===== src/rtl/wide_add_pkg.sv =====
// Shared types and default sizing for the chunked wide adder.
// Optional feature macro: WIDE_ADD_SUB_EN (adds subtraction).
package wide_add_pkg;

    typedef enum logic [1:0] {
        IDLE = 2'd0,
        RUN  = 2'd1,
        DONE = 2'd2
    } state_t;

    localparam int CHUNK_DEF  = 15;
    localparam int NCHUNK_DEF = 4;

endpackage


===== src/rtl/wide_add_seq_chunk_adder.sv =====
// Combinational CHUNK-bit ripple-carry slice with carry-in.
// Each bit is one full-adder cell.
module chunk_adder #(
    parameter int CHUNK = 15
) (
    input  logic [CHUNK-1:0] a,
    input  logic [CHUNK-1:0] b,
    input  logic             cin,
    output logic [CHUNK-1:0] sum,
    output logic             cout
);

    logic [CHUNK:0] c;

    assign c[0] = cin;

    for (genvar i = 0; i < CHUNK; i++) begin : g_fa
        logic p;
        assign p        = a[i] ^ b[i];
        assign sum[i]   = p ^ c[i];
        assign c[i+1]   = (a[i] & b[i]) | (p & c[i]);
    end

    assign cout = c[CHUNK];

endmodule


===== src/rtl/wide_add_seq.sv =====
// Multi-cycle wide adder: one shared slice, LS chunk first.
// Define WIDE_ADD_SUB_EN to add the in_sub port (A - B).
module wide_add_seq
    import wide_add_pkg::*;
#(
    parameter int  CHUNK  = CHUNK_DEF,
    parameter int  NCHUNK = NCHUNK_DEF,
    localparam int W      = CHUNK * NCHUNK
) (
    input  logic         clk,
    input  logic         rst,
    input  logic         in_valid,
    output logic         in_ready,
    input  logic [W-1:0] in_a,
    input  logic [W-1:0] in_b,
`ifdef WIDE_ADD_SUB_EN
    input  logic         in_sub,
`endif
    output logic         out_valid,
    input  logic         out_ready,
    output logic [W-1:0] out_sum,
    output logic         out_cout,
    output logic         busy
);

    localparam int IW = (NCHUNK > 1) ? $clog2(NCHUNK) : 1;
    localparam logic [IW-1:0] LAST = IW'(NCHUNK - 1);

    state_t            state;
    logic [IW-1:0]     idx;
    logic              carry;
    logic [W-1:0]      a_q;
    logic [W-1:0]      b_q;
    logic [W-1:0]      sum_q;
    logic [CHUNK-1:0]  sl_a;
    logic [CHUNK-1:0]  sl_b;
    logic [CHUNK-1:0]  sl_sum;
    logic              sl_cout;
    logic              init_c;

`ifdef WIDE_ADD_SUB_EN
    logic sub_q;
    assign init_c = in_sub;
    assign sl_b   = b_q[int'(idx)*CHUNK +: CHUNK] ^ {CHUNK{sub_q}};
`else
    assign init_c = 1'b0;
    assign sl_b   = b_q[int'(idx)*CHUNK +: CHUNK];
`endif

    assign sl_a = a_q[int'(idx)*CHUNK +: CHUNK];

    chunk_adder #(.CHUNK(CHUNK)) u_slice (
        .a    (sl_a),
        .b    (sl_b),
        .cin  (carry),
        .sum  (sl_sum),
        .cout (sl_cout)
    );

    assign out_sum = sum_q;

    always_ff @(posedge clk) begin
        if (rst) begin
            state     <= IDLE;
            idx       <= '0;
            carry     <= 1'b0;
            a_q       <= '0;
            b_q       <= '0;
            sum_q     <= '0;
            out_valid <= 1'b0;
            out_cout  <= 1'b0;
            in_ready  <= 1'b1;
            busy      <= 1'b0;
`ifdef WIDE_ADD_SUB_EN
            sub_q     <= 1'b0;
`endif
        end else begin
            unique case (state)
                IDLE: begin
                    if (in_valid) begin
                        a_q      <= in_a;
                        b_q      <= in_b;
                        idx      <= '0;
                        carry    <= init_c;
                        state    <= RUN;
                        in_ready <= 1'b0;
                        busy     <= 1'b1;
`ifdef WIDE_ADD_SUB_EN
                        sub_q    <= in_sub;
`endif
                    end
                end
                RUN: begin
                    sum_q[int'(idx)*CHUNK +: CHUNK] <= sl_sum;
                    carry <= sl_cout;
                    if (idx == LAST) begin
                        // top-chunk carry leaves only via out_cout
                        idx       <= '0;
                        out_cout  <= sl_cout;
                        out_valid <= 1'b1;
                        state     <= DONE;
                    end else begin
                        idx <= idx + 1'b1;
                    end
                end
                DONE: begin
                    if (out_ready) begin
                        out_valid <= 1'b0;
                        in_ready  <= 1'b1;
                        busy      <= 1'b0;
                        state     <= IDLE;
                    end
                end
                default: begin
                    state <= IDLE;
                end
            endcase
        end
    end

endmodule


===== config.mk =====
export PLATFORM = asap7
export DESIGN_NAME = wide_add_seq
export DESIGN_NICKNAME = d
export VERILOG_FILES = /design/src/rtl/wide_add_pkg.sv /design/src/rtl/wide_add_seq_chunk_adder.sv /design/src/rtl/wide_add_seq.sv
export SDC_FILE = /design/constraint.sdc
export NUM_CORES = 1
export LEC_CHECK = 0
export ABC_AREA = 1
export BUFFER_PORTS_ARGS = -buffer_cell BUFx3_ASAP7_75t_R
export CAP_MARGIN = 20
export CORE_ASPECT_RATIO = 0.8
export CORE_UTILIZATION = 62
export CORNER = TC
export DETAILED_ROUTE_END_ITERATION = 10
export GPL_TIMING_DRIVEN = 1
export HOLD_SLACK_MARGIN = 8.0
export PLACE_DENSITY = 0.88
export SLEW_MARGIN = 10
export SYNTH_ARGS = -nofsm -noshare
export SYNTH_HDL_FRONTEND = slang
export SYNTH_SLANG_ARGS = --single-unit

===== constraint.sdc =====
# times in ps, capacitances in fF
create_clock -name clk -period 1890 [get_ports clk]
set_clock_uncertainty 20 [all_clocks]
set_input_delay 94.5 -clock clk [delete_from_list [all_inputs] [get_ports clk]]
set_output_delay 94.5 -clock clk [all_outputs]
set_load 5 [all_outputs]

Word-level counts from Yosys, hierarchy flattened:

Cells that the tools add are included.

* $add $sub $neg: 2
* $mul: 1
* equal/unequal tests: 6
* shifts and indexed selects: 4
* multiplexer cells: 17
* bitwise gates (word level): 75
* reductions and logical operators: 10

Operators with widths (count)
* $shiftx A60 B32 Y15: 2
* $bwmux W60: 1
* $shift A15 B33 Y60 const A: 1
* $shiftx A15 B33 Y60: 1
* $neg A6 Y33: 1
* $and A1 B1 Y1: 30
* $xor A1 B1 Y1: 30
* $or A1 B1 Y1: 15
* $mux W2: 5
* $reduce_and A3 Y1: 3
* $pmux W1 S2: 4
* $mul A2 B4 Y6 const B: 1
* $ne A2 B2 Y1 const B: 3
* $pmux W2 S3: 1
* $reduce_and A2 Y1: 3
* $reduce_bool A2 Y1: 3
* $mux W1: 5
* $eq A2 B2 Y1 const B: 2
* $pmux W2 S2: 1
* $add A2 B1 Y2 const B: 1
* $eq A2 B1 Y1 const B: 1
* $logic_not A2 Y1: 1

* register bits after elaboration: 189
* input port bits: 124
* output and inout bits: 64
* word-level logic and storage cells: 125

Logic depth before layout (Yosys ltp):

Gate-level depths: netlist of run 1.

* depth after elaboration: 34
* mapped depth: 37
* gate-level depth less buffers: 35

By module:

A second synthesis of run 1 with hierarchy kept.

* cells, all modules: 1178
* area, all modules: 163.588 um^2

By module, submodules not included
* wide_add_seq: times used 1, cells an instance 1133, area an instance 158.339 um^2, sequential area each 55.112 um^2
* chunk_adder: times used 1, cells an instance 45, area an instance 5.249 um^2, sequential area each 0.000 um^2

Worst setup path after synthesis of run 1:

Ideal clock, no wire load.

* kind: reg2reg
* start point: register idx[1]
* end point: register sum_q[44], in the netlist out_sum[44]
* library setup time: 21.5 ps
* arrival: 857.3 ps
* required time: 1848.5 ps
* setup slack: 991.2 ps
* stages on the path, launching flop included: 38
* buffers on the path: 2
* period minus slack after synthesis: 898.8 ps
* cells stage by stage: DFFHQNx1 -> BUFx3 -> INVx3 -> NOR2x1 -> BUFx3 -> AOI22x1 -> AND2x2 -> FAx1 -> FAx1 -> INVx1 -> FAx1 -> INVx1 -> FAx1 -> INVx1 -> FAx1 -> INVx1 -> FAx1 -> INVx1 -> (+2 left out) -> FAx1 -> INVx1 -> FAx1 -> INVx1 -> FAx1 -> INVx1 -> FAx1 -> INVx1 -> FAx1 -> INVx1 -> FAx1 -> INVx1 -> FAx1 -> INVx1 -> FAx1 -> INVx1 -> NAND3x1 -> AOI21x1

* cells in the longest elaborated chain, start to end: 34
* elaborated cells between the ends (all ways): 79
* those cells by class: 1 x add/sub; 1 x mul; 4 x shift; 1 x mux; 72 x bitwise

RTL lines
* start: declaration: RTL line wide_add_seq.sv:30 `logic [IW-1:0] idx;`
* start signal: assignment: RTL line wide_add_seq.sv:103 `idx <= idx + 1'b1;`
* $mul A2 B4 Y6 (*): RTL line wide_add_seq.sv:47, wide_add_seq.sv:50, wide_add_seq.sv:94
* $shiftx A60 B32 Y15 (on tied branches): RTL line wide_add_seq.sv:50, wide_add_seq.sv:47
* $xor A1 B1 Y1: RTL line wide_add_seq_chunk_adder.sv:19 `assign p = a[i] ^ b[i];`
* $and A1 B1 Y1: RTL line wide_add_seq_chunk_adder.sv:21 `assign c[i+1] = (a[i] & b[i]) | (p & c[i]);`
* $or A1 B1 Y1: RTL line wide_add_seq_chunk_adder.sv:21
* $and A1 B1 Y1: RTL line wide_add_seq_chunk_adder.sv:21
* $or A1 B1 Y1: RTL line wide_add_seq_chunk_adder.sv:21
* $and A1 B1 Y1: RTL line wide_add_seq_chunk_adder.sv:21
* (+18 left out)
* $or A1 B1 Y1: RTL line wide_add_seq_chunk_adder.sv:21
* $and A1 B1 Y1: RTL line wide_add_seq_chunk_adder.sv:21
* $or A1 B1 Y1: RTL line wide_add_seq_chunk_adder.sv:21
* $and A1 B1 Y1: RTL line wide_add_seq_chunk_adder.sv:21
* $or A1 B1 Y1: RTL line wide_add_seq_chunk_adder.sv:21
* $xor A1 B1 Y1: RTL line wide_add_seq_chunk_adder.sv:20 `assign sum[i] = p ^ c[i];`
* $shiftx A15 B33 Y60: RTL line wide_add_seq.sv:94 `sum_q[int'(idx)*CHUNK +: CHUNK] <= sl_sum;`
* $bwmux W60 (*): RTL line wide_add_seq.sv:94
* end signal: indexed assignment: RTL line wide_add_seq.sv:94
* end: declaration: RTL line wide_add_seq.sv:34 `logic [W-1:0] sum_q;`

Mark *: on every way between the ends. The rest lies on a longest branch, timed or not.
A chain may end at the register's enable or synchronous reset.

Worst setup path after layout of run 1:

* start point: register idx[0]
* end point: register sum_q[14], in the netlist out_sum[14]

The elaborated chain is that of the path after synthesis.

==> flow_summary.ini, run 1 <==
[run_status]
status = complete, no violations

[power]
swShare_pct = 32.7
power_leakage_nw = 144
clockPowerShare_pct = 33.4
p_switching_mw = 0.0992
ir_drop_mv = 0.740
internal-power_mw = 0.204
p_comb_share_pct = 22.3
power_density_nw_per_um2 = 1800
seqPwrFrac_pct = 44.3

[timing]
fin_crit_ps = 1089
rsz0062_at_grt = false
slew_headroom_pct = 10.6
finalSetupTns_ps = 0
slew_violations = 0
fin_ws_ps = 801
hold_viol = 0
setup_viol = 0
worstMarginPinSlew_ps = 286
layout_worst_path_cycle_share_pct = 57.6
fmax_mhz = 919

[worst_setup_path]
worstSetupPathType = reg -> reg
r2r_start = idx[0]
endpoint = out_sum[14]
reg2reg_depth = 36
startpoint = idx[0]
crit_path_frequent_cell = FAx1
r2r_end = out_sum[14]
slowest_delay_ps = 108
cp.required_ps = 1940
worstPathMaxFanout = 29
worst_setup_path_end_kind = flop
ff2ff_setup_slack_ps = 801
cpMaxStageDelayCell = DFFHQNx1
start_kind = flop
critPathArrivalTime_ps = 1139

[yosys]
synth_nets = 1191
yosysMostFrequentCell = INVx1
synthesis.area_um2 = 141
seq_area_frac_synth_pct = 39.2
synthTopCellsByCount = 213 x INVx1, 189 x DFFHQNx1, 183 x OAI21x1
async_flop_share_pct = 0
synth_flop_cell = DFFHQNx1
ys_types = 26
synth_comb_area_leader = compound AO/OA/AOI/OAI gates
synth_top_area_share_pct = 39.2
synth-warning-count = 1
synth_simple_gate_area_share_pct = 10.9
synth_compound_area_share_pct = 35.9
synth-xor-area-share_pct = 0
syn_area_per_cell_um2 = 0.134
synth_cells = 1052
yosys.area_share.adder_pct = 2.18
synth_area_leaders = DFFHQNx1 39%, OAI21x1 15%, AOI21x1 14%
yosysTopAreaCell = DFFHQNx1
ys_ff_latch = 189

[cells_and_area]
nets = 1431
drive_gt1_share_pct = 28.0
area_delta_synth_final_pct = 19.9
antenna_cells = 0
final_area_um2 = 169

[global_route]
grtUsageTotal_pct = 12.0
grt_first_pass_wirelength_mm = 4.51
grt_pass1_vias = 8771
grt_max_degree = 163
globalRoute.totalOverflow = 0

[floorplan]
rows = 49
io_pins = 188
initial_utilization_pct = 63.3
die_width_um = 18.8
die_h_um = 15.5
fp.dieArea_um2 = 291
coreArea_um2 = 222

[worst_hold_path]
min_path_type = in -> reg
hp-start = in_b[7]

[cts]
root_buffer = BUFx4
max-clock-path-buffers = 2
insertion_delay_ps = 88
cts_resized = 0
cts_tree = built
cts_sinks = 189
cts_htree_levels = 4
clk_pin_slew_ps = 19
cts_buffers = 17

[route]
vias = 9865
viasPerCell = 7.03
drtAntennaViolNets = 0
firstDrtPassIters = 4
routedWlPerCell_um = 2.08
first_iter_violations = 285
drc = 0
drt-total-wl_mm = 2.92

[job]
drv_cap = 0

[placement]
post-place-ws_ps = 809
dp_hpwl_mm = 2.11
placed_cell_area_um2 = 154
port-buffer-count = 187
routabilityCongestion = 0.592
-- state kept, by name, summed over array words and instances, names as in the netlist, 2 cells and up --
name	count
a_q	60
b_q	60
idx	2
out_sum	60
state	2
-- per-stage QoR --
step	std cells	hold WS, ps	power [mW]	utilization (%)
2_1_floorplan	1052	30.4	0.187	-
3_5_place_dp	1265	32.5	0.201	69.2
4_1_cts	1378	8.03	0.302	74.9
6_report	1403	10.8	0.303	75.9
3_3_place_gp	1265	32.3	0.201	69.2
5_1_grt	1403	8.02	0.310	75.9
-- timing repair --
item,4_1_cts,5_1_grt
setup buffers,0,0
setup endpoints to repair,0,0
hold buffers,81,24
hold endpoints to repair,81,24
-- per-layer routing --
metal | vias up | track usage, % | wire length, um
M1 | 3846 | - | -
M2 | 5239 | 30.4 | 1160
M3 | 637 | 21.2 | 1340
M4 | 143 | 3.23 | 269
M5 | 0 | 4.30 | 143
M6 | 0 | 0 | 0
M7 | - | 0 | 0
-- power by group through the flow --
| stage | combinational [mW] | clock, mW | sequential, mW |
|---|---|---|---|
| global placement | 0.0625 | 0 | 0.138 |
| finish | 0.0676 | 0.101 | 0.134 |
| global route | 0.0703 | 0.105 | 0.135 |
| floorplan | 0.0499 | 0 | 0.137 |
| CTS | 0.0660 | 0.102 | 0.134 |
| detailed placement | 0.0629 | 0 | 0.139 |
-- critical path, delay by kind of cell, from the launching register on --
| family | cells | cell delay (ps) |
|---|---|---|
| flip-flops | 1 | 108 |
| buffers and inverters | 16 | 387 |
| AND/OR/NAND/NOR | 3 | 100 |
| adder cells (fa/ha/maj) | 15 | 401 |
| AO/OA/AOI/OAI | 2 | 49 |
-- cell type report --
class | count | area [um2]
clock buffer | 21 | 4.33
clock inverter | 11 | 2.32
fill | 989 | 53.7
inverter | 216 | 9.56
multi-input combinational | 565 | 68.8
sequential | 189 | 55.1
tap | 98 | 2.86
timing repair buffer | 303 | 25.5
-- how the worst min path moves through the flow --
stage               endpoint  slack [ps]  depth (start not counted)
detailed placement  in_ready          33                          1
CTS                  a_q[38]           8                          3
finish                b_q[7]          11                          3
global route          b_q[7]           8                          3
floorplan           in_ready          30                          1
global placement    in_ready          32                          1
-- cells in the final DEF (no fill, tap or decap), types with 3 or more instances in the layout --
cell	synthesis	final
NAND2x2	4	4
INVx5	0	3
INVx1	213	212
BUFx3	35	195
BUFx10	0	19
CKINVDCx5p33	0	3
NAND2x1	38	38
FAx1	15	15
NOR3x1	4	4
BUFx2	36	105
NOR2x1	23	23
DFFHQNx1	189	189
AOI22x1	58	58
OAI21x1	183	183
AOI21x1	171	171
NAND3x1	41	41
AO21x1	3	3
AND2x2	18	18
-- logic make-up (layout without fill, tap and decap cells) --
group / count (synthesis) / in the layout
adders and majority gates: 15 / 15
buffers and inverters: 298 / 551
DFF: 189 / 189
and+or+nand+nor: 132 / 132
AOI/OAI and AO/OA: 418 / 418
No activity file was read; power rests on OpenSTA's default activity.
==> run 2, diff against run 1 <==
--- a/config.mk
+++ b/config.mk
@@ -9,12 +9,12 @@
 export BUFFER_PORTS_ARGS = -buffer_cell BUFx3_ASAP7_75t_R
 export CAP_MARGIN = 20
 export CORE_ASPECT_RATIO = 0.8
-export CORE_UTILIZATION = 62
+export CORE_UTILIZATION = 57
 export CORNER = TC
 export DETAILED_ROUTE_END_ITERATION = 10
 export GPL_TIMING_DRIVEN = 1
 export HOLD_SLACK_MARGIN = 8.0
-export PLACE_DENSITY = 0.88
+export PLACE_DENSITY = 0.82
 export SLEW_MARGIN = 10
 export SYNTH_ARGS = -nofsm -noshare
 export SYNTH_HDL_FRONTEND = slang
==> constraint.sdc (replaced) <==
# times in ps, capacitances in fF
create_clock -name clk -period 1090 [get_ports clk]
set_clock_uncertainty 20 [all_clocks]
set_input_delay 54.5 -clock clk [delete_from_list [all_inputs] [get_ports clk]]
set_output_delay 54.5 -clock clk [all_outputs]
set_load 5 [all_outputs]
==> run 2 against run 1 <==
The run now ends with max-slew violations unresolved; sequential power grew 74%; combinational power grew 110%; register-to-register slack lost 730 ps; critical path depth shrank 1; wire length grew 20%; clock-buffer cell count shrank 2; hold slack gained 1.8 ps; global-route usage grew 0.40 points; non-clock buffer count grew 267; critical path type unchanged; critical endpoint unchanged; largest cell class unchanged; largest power group unchanged.
==> flow_summary.ini, run 2 (synthesis results as in run 1) <==
[cells_and_area]
layout.cells.non_filler = 1674
drive_gt1_share_pct = 40.2
nets = 1698
layout_commonest_cell = BUFx2
area_delta_synth_final_pct = 33.0
antenna_cells = 0
fillers = 946
final_area_um2 = 187
multi_input_area_um2 = 68.8
final_cell_mix = 370 x BUFx2, 212 x INVx1, 197 x BUFx3, 189 x DFFHQNx1, 183 x OAI21x1
seqCellArea_um2 = 55.1

[global_route]
globalRoute.totalOverflow = 0
grtUsageTotal_pct = 12.4
grt_max_degree = 108
grt_first_pass_wirelength_mm = 5.02
grt_pass1_vias = 9875

[cts]
cts_setup_buffers = 0
cts_buffers = 17
insertion_delay_ps = 89
max-clock-path-buffers = 2
cts_htree_levels = 4
cts_resized = 0
cts_sinks = 189
root_buffer = BUFx4
cts_tree = built
clk_pin_slew_ps = 17

[timing]
hold_ws_ps = 12.6
rsz0062_at_grt = false
layout_worst_path_cycle_share_pct = 93.1
fin_crit_ps = 1015
slew_violations = 97
fin_ws_ps = 75.3
fmax_mhz = 986
finalSetupTns_ps = 0
slew_headroom_pct = -83.1
setup_viol = 0
hold_viol = 0
worstMarginPinSlew_ps = 586

[worst_setup_path]
worstPathMaxFanout = 18
crit_buf_inv = 15
start_kind = flop
crit_path_frequent_cell = FAx1
crit_family = adder cells
startpoint = idx[0]
critPathArrivalTime_ps = 1065
r2r_start = idx[0]
worst_setup_path_end_kind = flop
worstSetupPathType = reg -> reg
slowest_delay_ps = 114
cp.required_ps = 1140
cpMaxStageDelayCell = DFFHQNx1

[floorplan]
fp.dieArea_um2 = 314
initial_utilization_pct = 58.3
io_pins = 188
die_width_um = 19.6
rows = 51
die_h_um = 16.0
coreArea_um2 = 241

[route]
drc = 0
firstDrtPassIters = 4
drt-total-wl_mm = 3.51
drtAntennaViolNets = 0
routedWlPerCell_um = 2.10
first_iter_violations = 393
viasPerCell = 6.75
vias = 11300

[placement]
placed_cells = 1272
port-buffer-count = 187
dp_hpwl_mm = 2.18
placed_cell_area_um2 = 154
routabilityCongestion = 0.557
post-place-ws_ps = 87.1

[power]
power_density_nw_per_um2 = 2890
ir_drop_mv = 1.10
power_leakage_nw = 162

[worst_hold_path]
hp-start = in_valid
min_path_type = in -> reg

[run_status]
failed_checks = max-slew violations
status = finished, violations left

[job]
drv_cap = 0
[run 2: cell count changes in the layout (fill, tap and decap cells not counted), sizes merged]
cell / change
BUF: +265
CKINVDC: -3
INV: +5
[run 2: cell type report]
type / count / area share [%]
multi-input combinational: 565 / 36.8
sequential: 189 / 29.5
timing repair buffer: 570 / 23.9
inverter: 216 / 5.12
clock buffer: 19 / 2.02
tap: 102 / 1.59
clock inverter: 13 / 1.01
[run 2: repair_timing]
item / CTS / global route
endpoints found under the setup margin: 0 / 0
endpoints found under the hold margin: 128 / 39
hold buffers: 263 / 107
[run 2: power by group]
part / leakage, nW / total (mW) / switching, mW / internal (mW)
Sequential: 42.4 / 0.233 / 0.0107 / 0.222
Clock: 7.57 / 0.167 / 0.0867 / 0.0801
Combinational: 112 / 0.141 / 0.0827 / 0.0579
[run 2: worst reg2reg max path: cells and delay by family (launching register included)]
| kind | cells | stage delay, ps |
|---|---|---|
| AOI/OAI and AO/OA | 2 | 51 |
| and+or+nand+nor | 3 | 97 |
| adders and majority gates | 15 | 407 |
| DFF | 1 | 114 |
| buffers and inverters | 15 | 310 |
[run 2: routing by layer]
layer  share of wire [%]  GRT usage [%]  wire length, um
M4                    11           3.17              372
M7                     0              0                0
M3                    50           23.9             1770
M6                     0              0                0
M5                   4.1           3.37              143
M2                    35           30.3             1220
[run 2: per-stage QoR]
stage	total power, mW	util [%]
5_1_grt	0.548	77.6
3_5_place_dp	0.349	64.0
2_1_floorplan	0.325	-
3_3_place_gp	0.348	64.0
4_1_cts	0.527	74.3
6_report	0.541	77.6
[run 2: worst paths after layout]
kind / end / slack [ps] / depth (start not counted)
min reg2reg: b_q[7] / 33 / 1
max reg2reg: out_sum[14] / 75 / 35
min: carry / 13 / 5
max: out_sum[14] / 75 / 35
==> run 3, diff against run 2 <==
--- a/config.mk
+++ b/config.mk
@@ -6,15 +6,15 @@
 export NUM_CORES = 1
 export LEC_CHECK = 0
 export ABC_AREA = 1
-export BUFFER_PORTS_ARGS = -buffer_cell BUFx3_ASAP7_75t_R
 export CAP_MARGIN = 20
 export CORE_ASPECT_RATIO = 0.8
-export CORE_UTILIZATION = 57
+export CORE_UTILIZATION = 65
 export CORNER = TC
 export DETAILED_ROUTE_END_ITERATION = 10
+export DONT_BUFFER_PORTS = 1
 export GPL_TIMING_DRIVEN = 1
 export HOLD_SLACK_MARGIN = 8.0
-export PLACE_DENSITY = 0.82
+export PLACE_DENSITY = 0.8
 export SLEW_MARGIN = 10
 export SYNTH_ARGS = -nofsm -noshare
 export SYNTH_HDL_FRONTEND = slang
==> constraint.sdc (replaced) <==
# times in ps, capacitances in fF
create_clock -name clk -period 1310 [get_ports clk]
set_clock_uncertainty 20 [all_clocks]
set_input_delay 65.5 -clock clk [delete_from_list [all_inputs] [get_ports clk]]
set_output_delay 65.5 -clock clk [all_outputs]
set_load 5 [all_outputs]
==> run 3 against run 2 <==
The run still ends with max-slew violations unresolved; maximum frequency decreased by 5.3%; core utilization increased by 3.6 points; clock-buffer cell count increased by 1; register-to-register slack improved by 160 ps; worst setup slack improved by 160 ps; wire length decreased by 6.3%; critical path depth decreased by 1; die area decreased by 11%; hold slack got worse by 3.9 ps; non-clock buffer count decreased by 182; first-iteration DRC count decreased by 30%.
==> flow_summary.ini, run 3 (synthesis results as in run 1) <==
[run_status]
status = finished, violations left
failed_checks = max-slew violations

[route]
routedWlPerCell_um = 2.22
vias = 10500
drtAntennaViolNets = 0
wl_m3_mm = 1.60
drt-total-wl_mm = 3.29
viasPerCell = 7.07
first_iter_violations = 277
wl_m2_mm = 1.23
dr_wl_m4_um = 346
drc = 0
firstDrtPassIters = 4

[timing]
slew_violations = 39
worstMarginPinSlew_ps = 361
setup_viol = 0
rsz0062_at_grt = false
fmax_mhz = 933
layout_worst_path_cycle_share_pct = 81.8
hold_ws_ps = 8.69
finalSetupTns_ps = 0
slew_headroom_pct = -12.8
hold_viol = 0
fin_crit_ps = 1072

[worst_setup_path]
worstSetupPathType = reg -> reg
cpMaxStageDelayCell = NOR2x1
worstPathMaxFanout = 28
slowest_delay_ps = 115
critPathArrivalTime_ps = 1120
cp.required_ps = 1359
start_kind = flop
worst_setup_path_end_kind = flop

[global_route]
globalRoute.totalOverflow = 0
grt_pass1_vias = 8804
grt_first_pass_wirelength_mm = 4.52
grt_max_degree = 170
grtUsageTotal_pct = 12.6

[cells_and_area]
nets = 1516
antenna_cells = 0
multi_input_area_um2 = 68.8
final_cell_mix = 376 x BUFx2, 212 x INVx1, 189 x DFFHQNx1, 183 x OAI21x1, 171 x AOI21x1
seqCellArea_um2 = 55.1
final_area_um2 = 172
layout_commonest_cell = BUFx2
fillers = 857
drive_gt1_share_pct = 32.4
area_delta_synth_final_pct = 22.5
layout.cells.non_filler = 1486

[cts]
cts_tree = built
root_buffer = BUFx4
cts_htree_levels = 4
cts_buffers = 17
cts_setup_buffers = 0
cts_sinks = 189
clk_pin_slew_ps = 19
ctsHoldBuffers = 222
max-clock-path-buffers = 2
insertion_delay_ps = 90

[floorplan]
io_pins = 188
die_width_um = 18.4
die_h_um = 15.2
rows = 48
coreArea_um2 = 212
fp.dieArea_um2 = 279
initial_utilization_pct = 66.3

[power]
power_density_nw_per_um2 = 2610
ir_drop_mv = 1.92
power.total_mw = 0.449
swShare_pct = 33.1
seqPwrFrac_pct = 43.2
power_leakage_nw = 142
p_comb_share_pct = 24.0
internal-power_mw = 0.300
clockPowerShare_pct = 32.7
p_switching_mw = 0.149

[placement]
placed_cell_area_um2 = 137
port-buffer-count = 0
placed_cells = 1075
dp_hpwl_mm = 2.04
routabilityCongestion = 0.568

[worst_hold_path]
min_path_type = in -> reg

[job]
drv_cap = 0
==> run 3: critical path: cells and delay by family, from the launching register on <==
family                   cells  cell delay [ps]
AO/OA/AOI/OAI                2               43
flip-flops                   1              114
buffers and inverters       15              335
AND/OR/NAND/NOR              3              152
adder cells (fa/ha/maj)     14              373
==> run 3: final cells by class <==
| class | count | area share [%] |
|---|---|---|
| Inverter | 216 | 5.55 |
| Clock buffer | 20 | 2.45 |
| Timing Repair Buffer | 388 | 17.1 |
| Clock inverter | 12 | 1.26 |
| Multi-Input combinational cell | 565 | 40.0 |
| Sequential cell | 189 | 32.0 |
| Tap cell | 96 | 1.63 |
==> run 3: path summary, 6_finish.rpt <==
| path | startpoint | endpoint | slack, ps | cells past startpoint |
|---|---|---|---|---|
| min reg2reg | in_ready | in_ready | 39 | 1 |
| max reg2reg | idx[0] | out_sum[14] | 238 | 34 |
| max | idx[0] | out_sum[14] | 238 | 34 |
| min | rst | out_sum[45] | 9 | 3 |
==> run 3: stage by stage <==
stage | worst slack [ps] | util [%]
after detailed placement | 247 | 64.8
after floorplan | 411 | -
after CTS | 243 | 75.5
after global placement | 269 | 64.8
after global routing | 173 | 81.2
final | 238 | 81.2
==> run 3: power groups by stage <==
stage / combinational, mW / sequential [mW] / clock [mW]
2_1_floorplan: 0.0720 / 0.198 / 0
3_3_place_gp: 0.0762 / 0.200 / 0
3_5_place_dp: 0.0768 / 0.200 / 0
4_1_cts: 0.0933 / 0.194 / 0.145
5_1_grt: 0.112 / 0.195 / 0.151
6_report: 0.108 / 0.194 / 0.147
==> run 3: per-layer routing <==
layer / track usage [%] / part of all wire, % / vias up
M1: - / - / 4015
M2: 32.0 / 37 / 5701
M3: 22.4 / 49 / 669
M4: 4.38 / 11 / 125
M5: 3.30 / 3.6 / 0
M6: 0 / 0 / 0
M7: 0 / 0 / -
